--- config.mk ---
export PLATFORM = asap7
export DESIGN_NAME = i2c_scl_responder
export DESIGN_NICKNAME = d
export VERILOG_FILES = /design/src/rtl/i2c_scl_responder.sv
export SDC_FILE = /design/constraint.sdc
export NUM_CORES = 1
export LEC_CHECK = 0
export BUFFER_PORTS_ARGS = -buffer_cell BUFx2_ASAP7_75t_R
export CAP_MARGIN = 20
export CORE_MARGIN = 3
export CORE_UTILIZATION = 57
export CORNER = TC
export CTS_CLUSTER_SIZE = 10
export DETAILED_ROUTE_END_ITERATION = 16
export GPL_ROUTABILITY_DRIVEN = 0
export GPL_TIMING_DRIVEN = 0
export HOLD_SLACK_MARGIN = 3.0
export MAX_ROUTING_LAYER = M5
export PLACE_DENSITY = 0.78
export SLEW_MARGIN = 20
export SYNTH_ARGS = -nofsm -noshare
export SYNTH_HDL_FRONTEND = slang
export SYNTH_SLANG_ARGS = --single-unit
--- constraint.sdc ---
# times in ps, capacitances in fF
create_clock -name i_sys_clk -period 322 [get_ports i_sys_clk]
set_input_delay 32.2 -clock i_sys_clk [delete_from_list [all_inputs] [get_ports i_sys_clk]]
set_output_delay 32.2 -clock i_sys_clk [all_outputs]
set_load 0.5 [all_outputs]
--- src/rtl/i2c_scl_responder.sv ---
`default_nettype none
// ============================================================================
//  Module   : i2c_scl_responder
//  Purpose  : I2C target-side SCL front end. It synchronizes and
//             glitch-filters SCL/SDA, reports SCL edges and START/STOP
//             conditions, tracks bus-busy, and measures the SCL rise-to-rise
//             period. It also stretches SCL (open-drain low) on backend
//             request, with a timeout.
//  Revision : 1.0 - initial release
// ----------------------------------------------------------------------------
//  Ports
//    i_sys_clk       system clock (only clock)
//    i_rst_n         asynchronous active-low reset
//    i_enable        block enable (sync/filter keep running when low)
//    i_scl_in        SCL pad input, asynchronous
//    i_sda_in        SDA pad input, asynchronous
//    i_hold_req      backend request to hold SCL low
//    o_scl_oe        1 = drive SCL pad low
//    o_scl_rise      pulse on filtered SCL rise
//    o_scl_fall      pulse on filtered SCL fall
//    o_start         pulse on START / repeated START
//    o_stop          pulse on STOP
//    o_bus_busy      high between START and STOP
//    o_stretching    high while the stretch FSM is in STRETCH
//    o_period[15:0]  last measured SCL rise-to-rise period (cycles)
//    o_period_valid  pulse when o_period updates
//    o_timeout       pulse when a stretch is forcibly ended
// ============================================================================
module i2c_scl_responder #(
  parameter int          SYNC_STAGES = 2,
  parameter int          FILTER_LEN  = 3,
  parameter logic [15:0] TIMEOUT_CYC = 16'd50000
) (
  input  logic        i_sys_clk,
  input  logic        i_rst_n,
  input  logic        i_enable,
  input  logic        i_scl_in,
  input  logic        i_sda_in,
  input  logic        i_hold_req,
  output logic        o_scl_oe,
  output logic        o_scl_rise,
  output logic        o_scl_fall,
  output logic        o_start,
  output logic        o_stop,
  output logic        o_bus_busy,
  output logic        o_stretching,
  output logic [15:0] o_period,
  output logic        o_period_valid,
  output logic        o_timeout
);

  localparam logic [3:0] C_FILTER_LEN = 4'(FILTER_LEN);

  typedef enum logic [1:0] {
    ST_IDLE    = 2'd0,
    ST_ARMED   = 2'd1,
    ST_STRETCH = 2'd2,
    ST_RELEASE = 2'd3
  } state_e;

  // Line index 0 = SCL, 1 = SDA.
  logic [1:0]             w_pad;
  logic [SYNC_STAGES-1:0] sync_q [2];
  logic [SYNC_STAGES-1:0] sync_d [2];
  logic [3:0]             fcnt_q [2];
  logic [3:0]             fcnt_d [2];
  logic [1:0]             filt_q, filt_d;
  logic [1:0]             filt_prev_q, filt_prev_d;

  logic        scl_rise_q, scl_rise_d;
  logic        scl_fall_q, scl_fall_d;
  logic        start_q, start_d;
  logic        stop_q, stop_d;
  logic        bus_busy_q, bus_busy_d;
  logic [15:0] per_cnt_q, per_cnt_d;
  logic [15:0] period_q, period_d;
  logic        period_valid_q, period_valid_d;
  logic        first_q, first_d;
  logic        w_scl_hi_both;
  logic [15:0] w_per_inc;

  state_e      state_q, state_d;
  logic [15:0] stretch_cnt_q, stretch_cnt_d;
  logic        w_timeout;

  assign w_pad = {i_sda_in, i_scl_in};

  // Synchronizer, glitch filter, edge/condition detection, period counter.
  always_comb begin
    for (int i = 0; i < 2; i++) begin
      sync_d[i] = {sync_q[i][SYNC_STAGES-2:0], w_pad[i]};
      filt_d[i] = filt_q[i];
      fcnt_d[i] = 4'd0;
      // Count consecutive disagreeing samples; any agreeing sample clears.
      if (sync_q[i][SYNC_STAGES-1] != filt_q[i]) begin
        if (fcnt_q[i] + 4'd1 == C_FILTER_LEN) begin
          filt_d[i] = sync_q[i][SYNC_STAGES-1];
        end else begin
          fcnt_d[i] = fcnt_q[i] + 4'd1;
        end
      end
    end
    filt_prev_d = filt_q;

    // SCL high now and last cycle: excludes a simultaneous SCL/SDA change.
    w_scl_hi_both = filt_q[0] & filt_prev_q[0];
    scl_rise_d    = i_enable & filt_q[0] & ~filt_prev_q[0];
    scl_fall_d    = i_enable & ~filt_q[0] & filt_prev_q[0];
    start_d       = i_enable & w_scl_hi_both & ~filt_q[1] & filt_prev_q[1];
    stop_d        = i_enable & w_scl_hi_both & filt_q[1] & ~filt_prev_q[1];

    bus_busy_d = bus_busy_q;
    if (start_q) bus_busy_d = 1'b1;
    if (stop_q)  bus_busy_d = 1'b0;
    if (!i_enable) bus_busy_d = 1'b0;

    w_per_inc      = (per_cnt_q == 16'hFFFF) ? 16'hFFFF : per_cnt_q + 16'd1;
    per_cnt_d      = w_per_inc;
    period_d       = period_q;
    period_valid_d = 1'b0;
    first_d        = first_q;
    if (scl_rise_q) begin
      per_cnt_d = 16'd0;
      // The first rise only starts a measurement window.
      if (first_q) begin
        first_d = 1'b0;
      end else begin
        period_d       = w_per_inc;
        period_valid_d = 1'b1;
      end
    end
    if (start_q) first_d = 1'b1;
    if (!i_enable) begin
      per_cnt_d      = 16'd0;
      period_valid_d = 1'b0;
      first_d        = 1'b1;
    end
  end

  // Stretch FSM.
  always_comb begin
    state_d       = state_q;
    stretch_cnt_d = stretch_cnt_q;
    w_timeout     = 1'b0;
    case (state_q)
      ST_IDLE: begin
        if (scl_fall_q && i_hold_req) begin
          state_d       = ST_STRETCH;
          stretch_cnt_d = 16'd0;
        end else if (i_hold_req && filt_q[0]) begin
          state_d = ST_ARMED;
        end
      end
      ST_ARMED: begin
        if (scl_fall_q && i_hold_req) begin
          state_d       = ST_STRETCH;
          stretch_cnt_d = 16'd0;
        end else if (!i_hold_req) begin
          state_d = ST_IDLE;
        end
      end
      ST_STRETCH: begin
        if (!i_hold_req) begin
          state_d = ST_RELEASE;
        end else if (stretch_cnt_q == TIMEOUT_CYC) begin
          state_d   = ST_RELEASE;
          w_timeout = 1'b1;
        end else begin
          stretch_cnt_d = stretch_cnt_q + 16'd1;
        end
      end
      ST_RELEASE: begin
        // Backend request is ignored until the master raises SCL again.
        if (scl_rise_q) state_d = ST_IDLE;
      end
      default: state_d = ST_IDLE;
    endcase
    if (stop_q || !i_enable) begin
      state_d   = ST_IDLE;
      w_timeout = 1'b0;
    end
  end

  always_ff @(posedge i_sys_clk or negedge i_rst_n) begin
    if (!i_rst_n) begin
      for (int i = 0; i < 2; i++) begin
        sync_q[i] <= '1;
        fcnt_q[i] <= 4'd0;
      end
      filt_q         <= 2'b11;
      filt_prev_q    <= 2'b11;
      scl_rise_q     <= 1'b0;
      scl_fall_q     <= 1'b0;
      start_q        <= 1'b0;
      stop_q         <= 1'b0;
      bus_busy_q     <= 1'b0;
      per_cnt_q      <= 16'd0;
      period_q       <= 16'd0;
      period_valid_q <= 1'b0;
      first_q        <= 1'b1;
      state_q        <= ST_IDLE;
      stretch_cnt_q  <= 16'd0;
    end else begin
      for (int i = 0; i < 2; i++) begin
        sync_q[i] <= sync_d[i];
        fcnt_q[i] <= fcnt_d[i];
      end
      filt_q         <= filt_d;
      filt_prev_q    <= filt_prev_d;
      scl_rise_q     <= scl_rise_d;
      scl_fall_q     <= scl_fall_d;
      start_q        <= start_d;
      stop_q         <= stop_d;
      bus_busy_q     <= bus_busy_d;
      per_cnt_q      <= per_cnt_d;
      period_q       <= period_d;
      period_valid_q <= period_valid_d;
      first_q        <= first_d;
      state_q        <= state_d;
      stretch_cnt_q  <= stretch_cnt_d;
    end
  end

  assign o_scl_oe       = (state_q == ST_STRETCH);
  assign o_stretching   = (state_q == ST_STRETCH);
  assign o_scl_rise     = scl_rise_q;
  assign o_scl_fall     = scl_fall_q;
  assign o_start        = start_q;
  assign o_stop         = stop_q;
  assign o_bus_busy     = bus_busy_q;
  assign o_period       = period_q;
  assign o_period_valid = period_valid_q;
  assign o_timeout      = w_timeout;

endmodule
`default_nettype wire

==> metrics.md, run 1 <==
| Metric | Value |
|---|---|
| Via total after detailed routing | 3,424 |
| Seq/Total Area, Yosys | around 54% |
| Routed length per placed instance | around 1.7 um |
| CP max stage cell | DFFASRHQNx1 |
| Port bufs | 30 |
| Io pins | 31 |
| TNS Setup | 0 ps |
| ANT nets after route | 0 |
| Mapped Area | between 50 and 60 um2 |
| Hold_ws | roughly 10 ps |
| Crit-path max FO | 9 |
| Yosys reg bits | between 70 and 80 |
| Worst-path cell chain | OR4x2 > OR3x2 > NOR2x1 > AO21x1 > AND3x1 |
| Tcrit/Tclk final | between 90% and 100% |
| Final wirelength | 916 um |
| Crit-path max cell delay | approximately 83 ps |
| Slew headroom | 66.6% |
| Critical Path RT | approximately 370 ps |
| Post-synth ARST share | between 90% and 100% |
| Initial Util | approximately three fifths |
| Grt total ovfl | 0 |
| Vias in the first global route | just over 3,000 |
| Max-cap viol count | 0 |
| Clock Latency Late Sink | 64 ps |
| Syn. warnings | 1 |
| Final Skew | 6.36 ps |
| Pin count of the biggest net entering global routing | 39 |
| H-tree levels | 3 |
| XOR/XNOR share of the synthesized area | about 4.7% |
| Main area contributors after synthesis | DFFASRHQNx1, AND3x1, INVx1, OR3x1, XOR2x2 |
| CTS tree | built |
| Worst-margin pin slew | approximately 110 ps |
| DRC viols | 0 |
| Core area | just under 90 um2 |
| CP Launch Type | register |
| Compound-Gate Fraction of Synth Area | 14.5% |
| Simple-gate portion of the synthesized area | between 20% and 30% |
| # rows | 34 |
| Post-Syn Instances | approximately 340 |
| Clock Path Buffers | 2 |
| Post-synthesis adder-cell area fraction | 0% |
| Worst path top cell family by delay | simple AND/OR/NAND/NOR gates |
| First-pass GRT wire length | ~1500 um |
| Hold Crit Class | input port to register |
| Max VDD drop | roughly 4.1 mV |
| Most common cell in the netlist | DFFASRHQNx1 |
| Syn Area/Cell | around 0.15 um2 |
| Clk pin slew, worst setup/hold paths | between 30 and 40 ps |
| Final #Nets | 471 |
| Synth cell types | 31 |
| CTS root buffer | BUFx2 |
| Gr usage total | 6.07% |
| DRT Pass-1 Iters | 2 |
| Largest area contributor in the netlist | DFFASRHQNx1 |
| Most frequent cells after synthesis | DFFASRHQNx1, INVx1, AND3x1, OR3x1, AND2x2 |
| Maximum clock frequency | between 3000 and 4000 MHz |
| Largest family of logic cells by synthesized area | simple AND/OR/NAND/NOR gates |
| P_leak | between 40 and 50 nW |
| Minimum clock period | roughly 310 ps |
| Synth top area share | roughly 54% |
| Kind of critical path | register to register |
| CTS sink cnt | 73 |
| Starting DRT DRC Count | 74 |
| Cts bufs inserted | 9 |
| Die Area | between 200 and 250 um2 |
| Hold Fails Final Rpt | 0 |
| Top_reg_cell synth | DFFASRHQNx1 |
| Ant. Diodes | 0 |
| Area growth syn-to-layout | 21.2% |
| Final setup fails | 0 |
| Vias per cell | roughly 6.4 |
| Endpoint class of the critical path | register |
| Status | complete, no violations |
| Share of cells above drive strength 1 | roughly 30% |
| Unrepaired setup endpoints after global routing | no |
| Fin. max-slew vios | 0 |
| Power Density | approximately 14,000 mW/mm2 |
| Worst EP arrival | 359 ps |
| DIE WIDTH | 15.5 um |
| WP buf/inv | 0 |
| HPWL after DPL | roughly 680 um |
| Die height | roughly 16 um |
-- tightest hold or removal path, cell delays in order --
cell and delay, ps:
BUFx2 17, AND3x1 33, AOI21x1 11
-- state kept, by name, indices dropped and copies added (netlist names), 2 cells and up --
name / flops
stretch_cnt_q: 16
sync_q: 2
fcnt_q: 8
filt_prev_q: 2
filt_prev_d: 2
o_period: 16
per_cnt_q: 16
state_q: 2
sync_d: 2
-- kinds of logic after synthesis --
logic type,Yosys count
AND/OR/NAND/NOR,125
other,1
buffers and inverters,53
flip-flops,73
AO/OA/AOI/OAI,68
XOR/XNOR,15
-- cells in the final DEF (no fill, tap or decap), types with 5 or more instances in the layout --
cell type / Yosys / layout
DFFASRHQNx1: 73 / 73
TIEHIx1: 1 / 73
BUFx2: 6 / 55
INVx1: 45 / 45
AND3x1: 29 / 29
OR3x1: 21 / 21
AND2x2: 17 / 17
OA21x2: 16 / 16
OAI21x1: 14 / 14
NOR2x1: 14 / 14
AO21x1: 14 / 14
OR2x2: 13 / 13
AOI21x1: 12 / 12
NAND2x1: 11 / 11
XOR2x2: 11 / 11
OR4x1: 7 / 7
OA211x2: 7 / 7
BUFx3: 1 / 6
AND4x1: 5 / 5
-- area by class of cell --
type / instances / area [um2]
Tap cell: 68 / 1.98
Buffer: 8 / 0.671
Timing Repair Buffer: 47 / 3.99
Tie cell: 73 / 3.19
Multi-Input combinational cell: 208 / 21.5
Sequential cell: 73 / 27.7
Fill cell: 453 / 24.1
Clock buffer: 13 / 1.39
Inverter: 45 / 1.97
Clock inverter: 3 / 0.248
-- per-layer routing --
| metal | global-route usage (%) | vias to the layer above | wire length, um |
|---|---|---|---|
| M1 | - | 1311 | - |
| M6 | - | 0 | 0 |
| M4 | 1.61 | 30 | 95 |
| M2 | 10.2 | 1879 | 334 |
| M3 | 9.44 | 204 | 462 |
| M7 | - | - | 0 |
| M5 | 1.36 | 0 | 24 |
-- metrics by stage --
step	util [%]	total power, mW	cell area (um2)	worst slack [ps]	cells
6_report	72.2	0.845	62.6	8.87	538
5_1_grt	72.2	0.880	62.6	2.02	538
4_1_cts	71.5	0.837	62.0	5.49	533
3_5_place_dp	68.8	0.672	59.6	15.8	507
3_3_place_gp	68.0	0.664	59.0	18.2	505
2_1_floorplan	-	0.597	54.8	32.7	407
-- report_power, final --
| group | total [mW] | internal, mW | switching, mW |
|---|---|---|---|
| Sequential | 0.387 | 0.312 | 0.0748 |
| Clock | 0.169 | 0.0761 | 0.0928 |
| Combinational | 0.289 | 0.163 | 0.127 |
-- final timing paths --
path / startpoint / end / slack, ps / depth (start not counted)
max: per_cnt_q[0] / per_cnt_q[3] / 9 / 5
min: i_hold_req / stretch_cnt_q[10] / 10 / 3
max reg2reg: per_cnt_q[0] / per_cnt_q[3] / 9 / 5
min reg2reg: sync_d[1] / sync_q[1] / 42 / 1
max in group asynchronous: i_rst_n / sync_q[1] / 209 / 6
min in group asynchronous: i_rst_n / stretch_cnt_q[5] / 22 / 5
-- what timing repair did --
action	CTS	global route
resized for setup	0	1
hold buffers	10	1
hold endpoints to repair	76	3
setup buffers	0	4
setup endpoints to repair	0	3
Power figures use the tool's default switching activity.
==> run 2: changes to the inputs <==
--- a/config.mk
+++ b/config.mk
@@ -5,6 +5,7 @@
 export SDC_FILE = /design/constraint.sdc
 export NUM_CORES = 1
 export LEC_CHECK = 0
+export ABC_AREA = 1
 export BUFFER_PORTS_ARGS = -buffer_cell BUFx2_ASAP7_75t_R
 export CAP_MARGIN = 20
 export CORE_MARGIN = 3
==> run 2 against run 1 <==
  * Worst hold slack got worse by 3.7 ps
  * Die area increased by 12%
  * Via count increased by 15%
  * Largest cell class is now multi-input gates
  * Power decreased by 12%
  * Register-to-register slack improved by 14 ps
  * Clock skew increased by 0.24 ps
  * Global-route usage increased by 0.37 points
  * Final area increased by 17%
  * Critical endpoint is now o_timeout
==> metrics.md, run 2 <==
| Metric | Value |
|---|---|
| Status | complete, no violations |
| FF+latch area | 27.7 um2 |
| Vias per cell | 6.09 |
| M4 WL | slightly above 100 um |
| Final #Nets | approximately 570 |
| Crit path from | state_q[0] |
| H-tree levels | 3 |
| ANT nets after route | 0 |
| Max-cap viol count | 0 |
| Yosys reg bits | 73 |
| # rows | 37 |
| Post_cts resized | 0 |
| Initial Util | 59.8% |
| Die height | 16.5 um |
| CP Launch Type | register |
| Share of cells above drive strength 1 | around 23% |
| Reg-to-reg endpoint | stretch_cnt_q[5] |
| Most frequent cells after synthesis | INVx1, DFFASRHQNx1, NOR2x1, NAND2x1, OAI21x1 |
| Critical Path RT | between 200 and 300 ps |
| Die Area | between 200 and 300 um2 |
| Util after Layout | between 70% and 80% |
| M2 Wirelength | roughly 410 um |
| Hold Fails Final Rpt | 0 |
| Synth top area share | between 40% and 50% |
| Area growth syn-to-layout | 17.3% |
| Grt total ovfl | 0 |
| Via total after detailed routing | 3,926 |
| P_leak | around 52 nW |
| Clock Path Buffers | 2 |
| Ant. Diodes | 0 |
| Pin count of the biggest net entering global routing | 31 |
| Minimum clock period | between 300 and 400 ps |
| Final setup fails | 0 |
| Fin. max-slew vios | 0 |
| WHS Path Cells | 4 |
| Core area | around 100 um2 |
| Unrepaired setup endpoints after global routing | no |
| Starting DRT DRC Count | 73 |
| First-pass GRT wire length | around 1800 um |
| Synth cell types | 25 |
| Io pins | 31 |
| HPWL after DPL | between 800 and 900 um |
| Clk network pwr share | between 20% and 30% |
| Hold_sp | i_enable |
| Clock Latency Late Sink | between 60 and 70 ps |
| CTS root buffer | BUFx2 |
| Sw Ratio | between 30% and 40% |
| Seq/Total Area, Yosys | between 40 and 50% |
| Hold_ws | 6.79 ps |
| Tcrit/Tclk final | 93.5% |
| Comb pwr share | 35.5% |
| Most used cells in the layout excluding fill and tap cells | INVx1, DFFASRHQNx1, TIEHIx1 |
| Maximum clock frequency | between 3000 and 4000 MHz |
| Top_reg_cell synth | DFFASRHQNx1 |
| Syn. warnings | 1 |
| Final wirelength | 1050 um |
| Flop2flop setup slack | roughly 23 ps |
| CTS sink cnt | 73 |
| Final Skew | ~6.6 ps |
| M3 Wirelength | slightly above 500 um |
| Clk pin slew, worst setup/hold paths | about 40 ps |
| Tot Pwr | roughly 0.75 mW |
| Top Layer Used | M5 |
| Setup ws final | roughly 21 ps |
| Routed length per placed instance | approximately 1.6 um |
| Multi-input gate area in the final layout | 29.0 um2 |
| Filler cells | about 540 |
| Post-synth ARST share | 100% |
| Most common cell after layout, fill and taps aside | INVx1 |
| Max VDD drop | about 4.9 mV |
| DRC viols | 0 |
| Port bufs | 30 |
| Gr usage total | approximately 6.4% |
| Syn Area/Cell | ~0.14 um2 |
| Kind of critical path | register to output pin |
| Worst r2r src | stretch_cnt_q[10] |
| Largest area contributor in the netlist | DFFASRHQNx1 |
| DRT Pass-1 Iters | 3 |
| Power Density | 10,200 mW/mm2 |
| Worst Hold End | first_q |
| Pint | between 0.4 and 0.5 mW |
| Vias in the first global route | approximately 3,700 |
| Crit-path max FO | 4 |
| Most common cell in the netlist | INVx1 |
| Worst EP arrival | between 200 and 300 ps |
| Sequential share of power | between 40% and 50% |
| Cts bufs inserted | 9 |
| Hold Crit Class | input port to register |
| Post-Syn Instances | about 440 |
| Slew headroom | 75.4% |
| Endpoint class of the critical path | output pin |
| CTS tree | built |
| Main area contributors after synthesis | DFFASRHQNx1, NOR2x1, OAI21x1, NAND3x1, INVx1 |
| TNS Setup | 0 ps |
| Worst-margin pin slew | about 80 ps |
| Sw Pwr | around 0.29 mW |
| R2r worst-path depth | 8 |
| Mapped Area | approximately 62 um2 |
| Worst slack at placement | 29.4 ps |
| DIE WIDTH | ~16 um |
## run 2: changes by cell type in the layout (fill, tap and decap cells not counted), sizes merged, moves of 13 or more
cell   change
NAND2     +29
NAND3     +25
OAI21     +19
OR2       -13
INV       +39
OR3       -19
NOR2      +57
AOI21     +16
## run 2: repair_timing
item                                   4_1_cts  5_1_grt
hold buffers                                12        0
endpoints found under the hold margin       34        0
setup endpoints to repair                    0        1
setup buffers                                0        1
## run 2: how the worst max path moves through the flow
stage,cells after the start,end
2_1_floorplan,8,stretch_cnt_q[13]
3_3_place_gp,8,stretch_cnt_q[2]
3_5_place_dp,8,stretch_cnt_q[5]
4_1_cts,5,o_timeout
5_1_grt,5,o_timeout
6_report,5,o_timeout
## run 2: power groups by stage
stage / Clock [mW] / Sequential [mW] / Combinational (mW)
2_1_floorplan: 0 / 0.309 / 0.200
3_3_place_gp: 0 / 0.312 / 0.256
3_5_place_dp: 0 / 0.314 / 0.262
4_1_cts: 0.177 / 0.306 / 0.266
5_1_grt: 0.185 / 0.308 / 0.284
6_report: 0.176 / 0.305 / 0.265
## run 2: final cells by class
type | count | share of cell area [%]
inverter | 83 | 5.19
timing repair buffer | 45 | 5.21
tie | 73 | 4.37
sequential | 73 | 37.9
buffer | 12 | 2.45
tap | 74 | 2.95
multi-input combinational | 269 | 39.7
clock inverter | 4 | 0.519
clock buffer | 12 | 1.74
## run 2: kinds of logic (layout without fill, tap and decap cells)
| group | Yosys count | after routing | share of synthesized area, % |
|---|---|---|---|
| compound gates | 86 | 86 | 15.2 |
| xor+xnor | 7 | 7 | 1.80 |
| buf+inv | 95 | 156 | 8.96 |
| flops | 73 | 73 | 44.4 |
| other cells | 1 | 73 | 0.0702 |
| simple gates | 176 | 176 | 29.6 |
## run 2: worst max-delay path, stage by stage, from the launching register on
cell and delay (ps):
DFFASRHQNx1 73, INVx1 25, NOR2x1 24, AND3x1 36
AND3x1 27, BUFx2 18
## run 2: metrics by stage
step | area [um2] | cells
global placement | 69.8 | 614
global route | 73.1 | 645
detailed placement | 70.5 | 616
CTS | 73.0 | 644
finish | 73.1 | 645
floorplan | 65.4 | 510
## run 2: layer usage
layer	up-vias	GRT usage [%]
M4	26	2.20
M1	1543	-
M2	2180	11.1
M3	177	9.42
M6	0	-
M7	-	-
M5	0	1.47
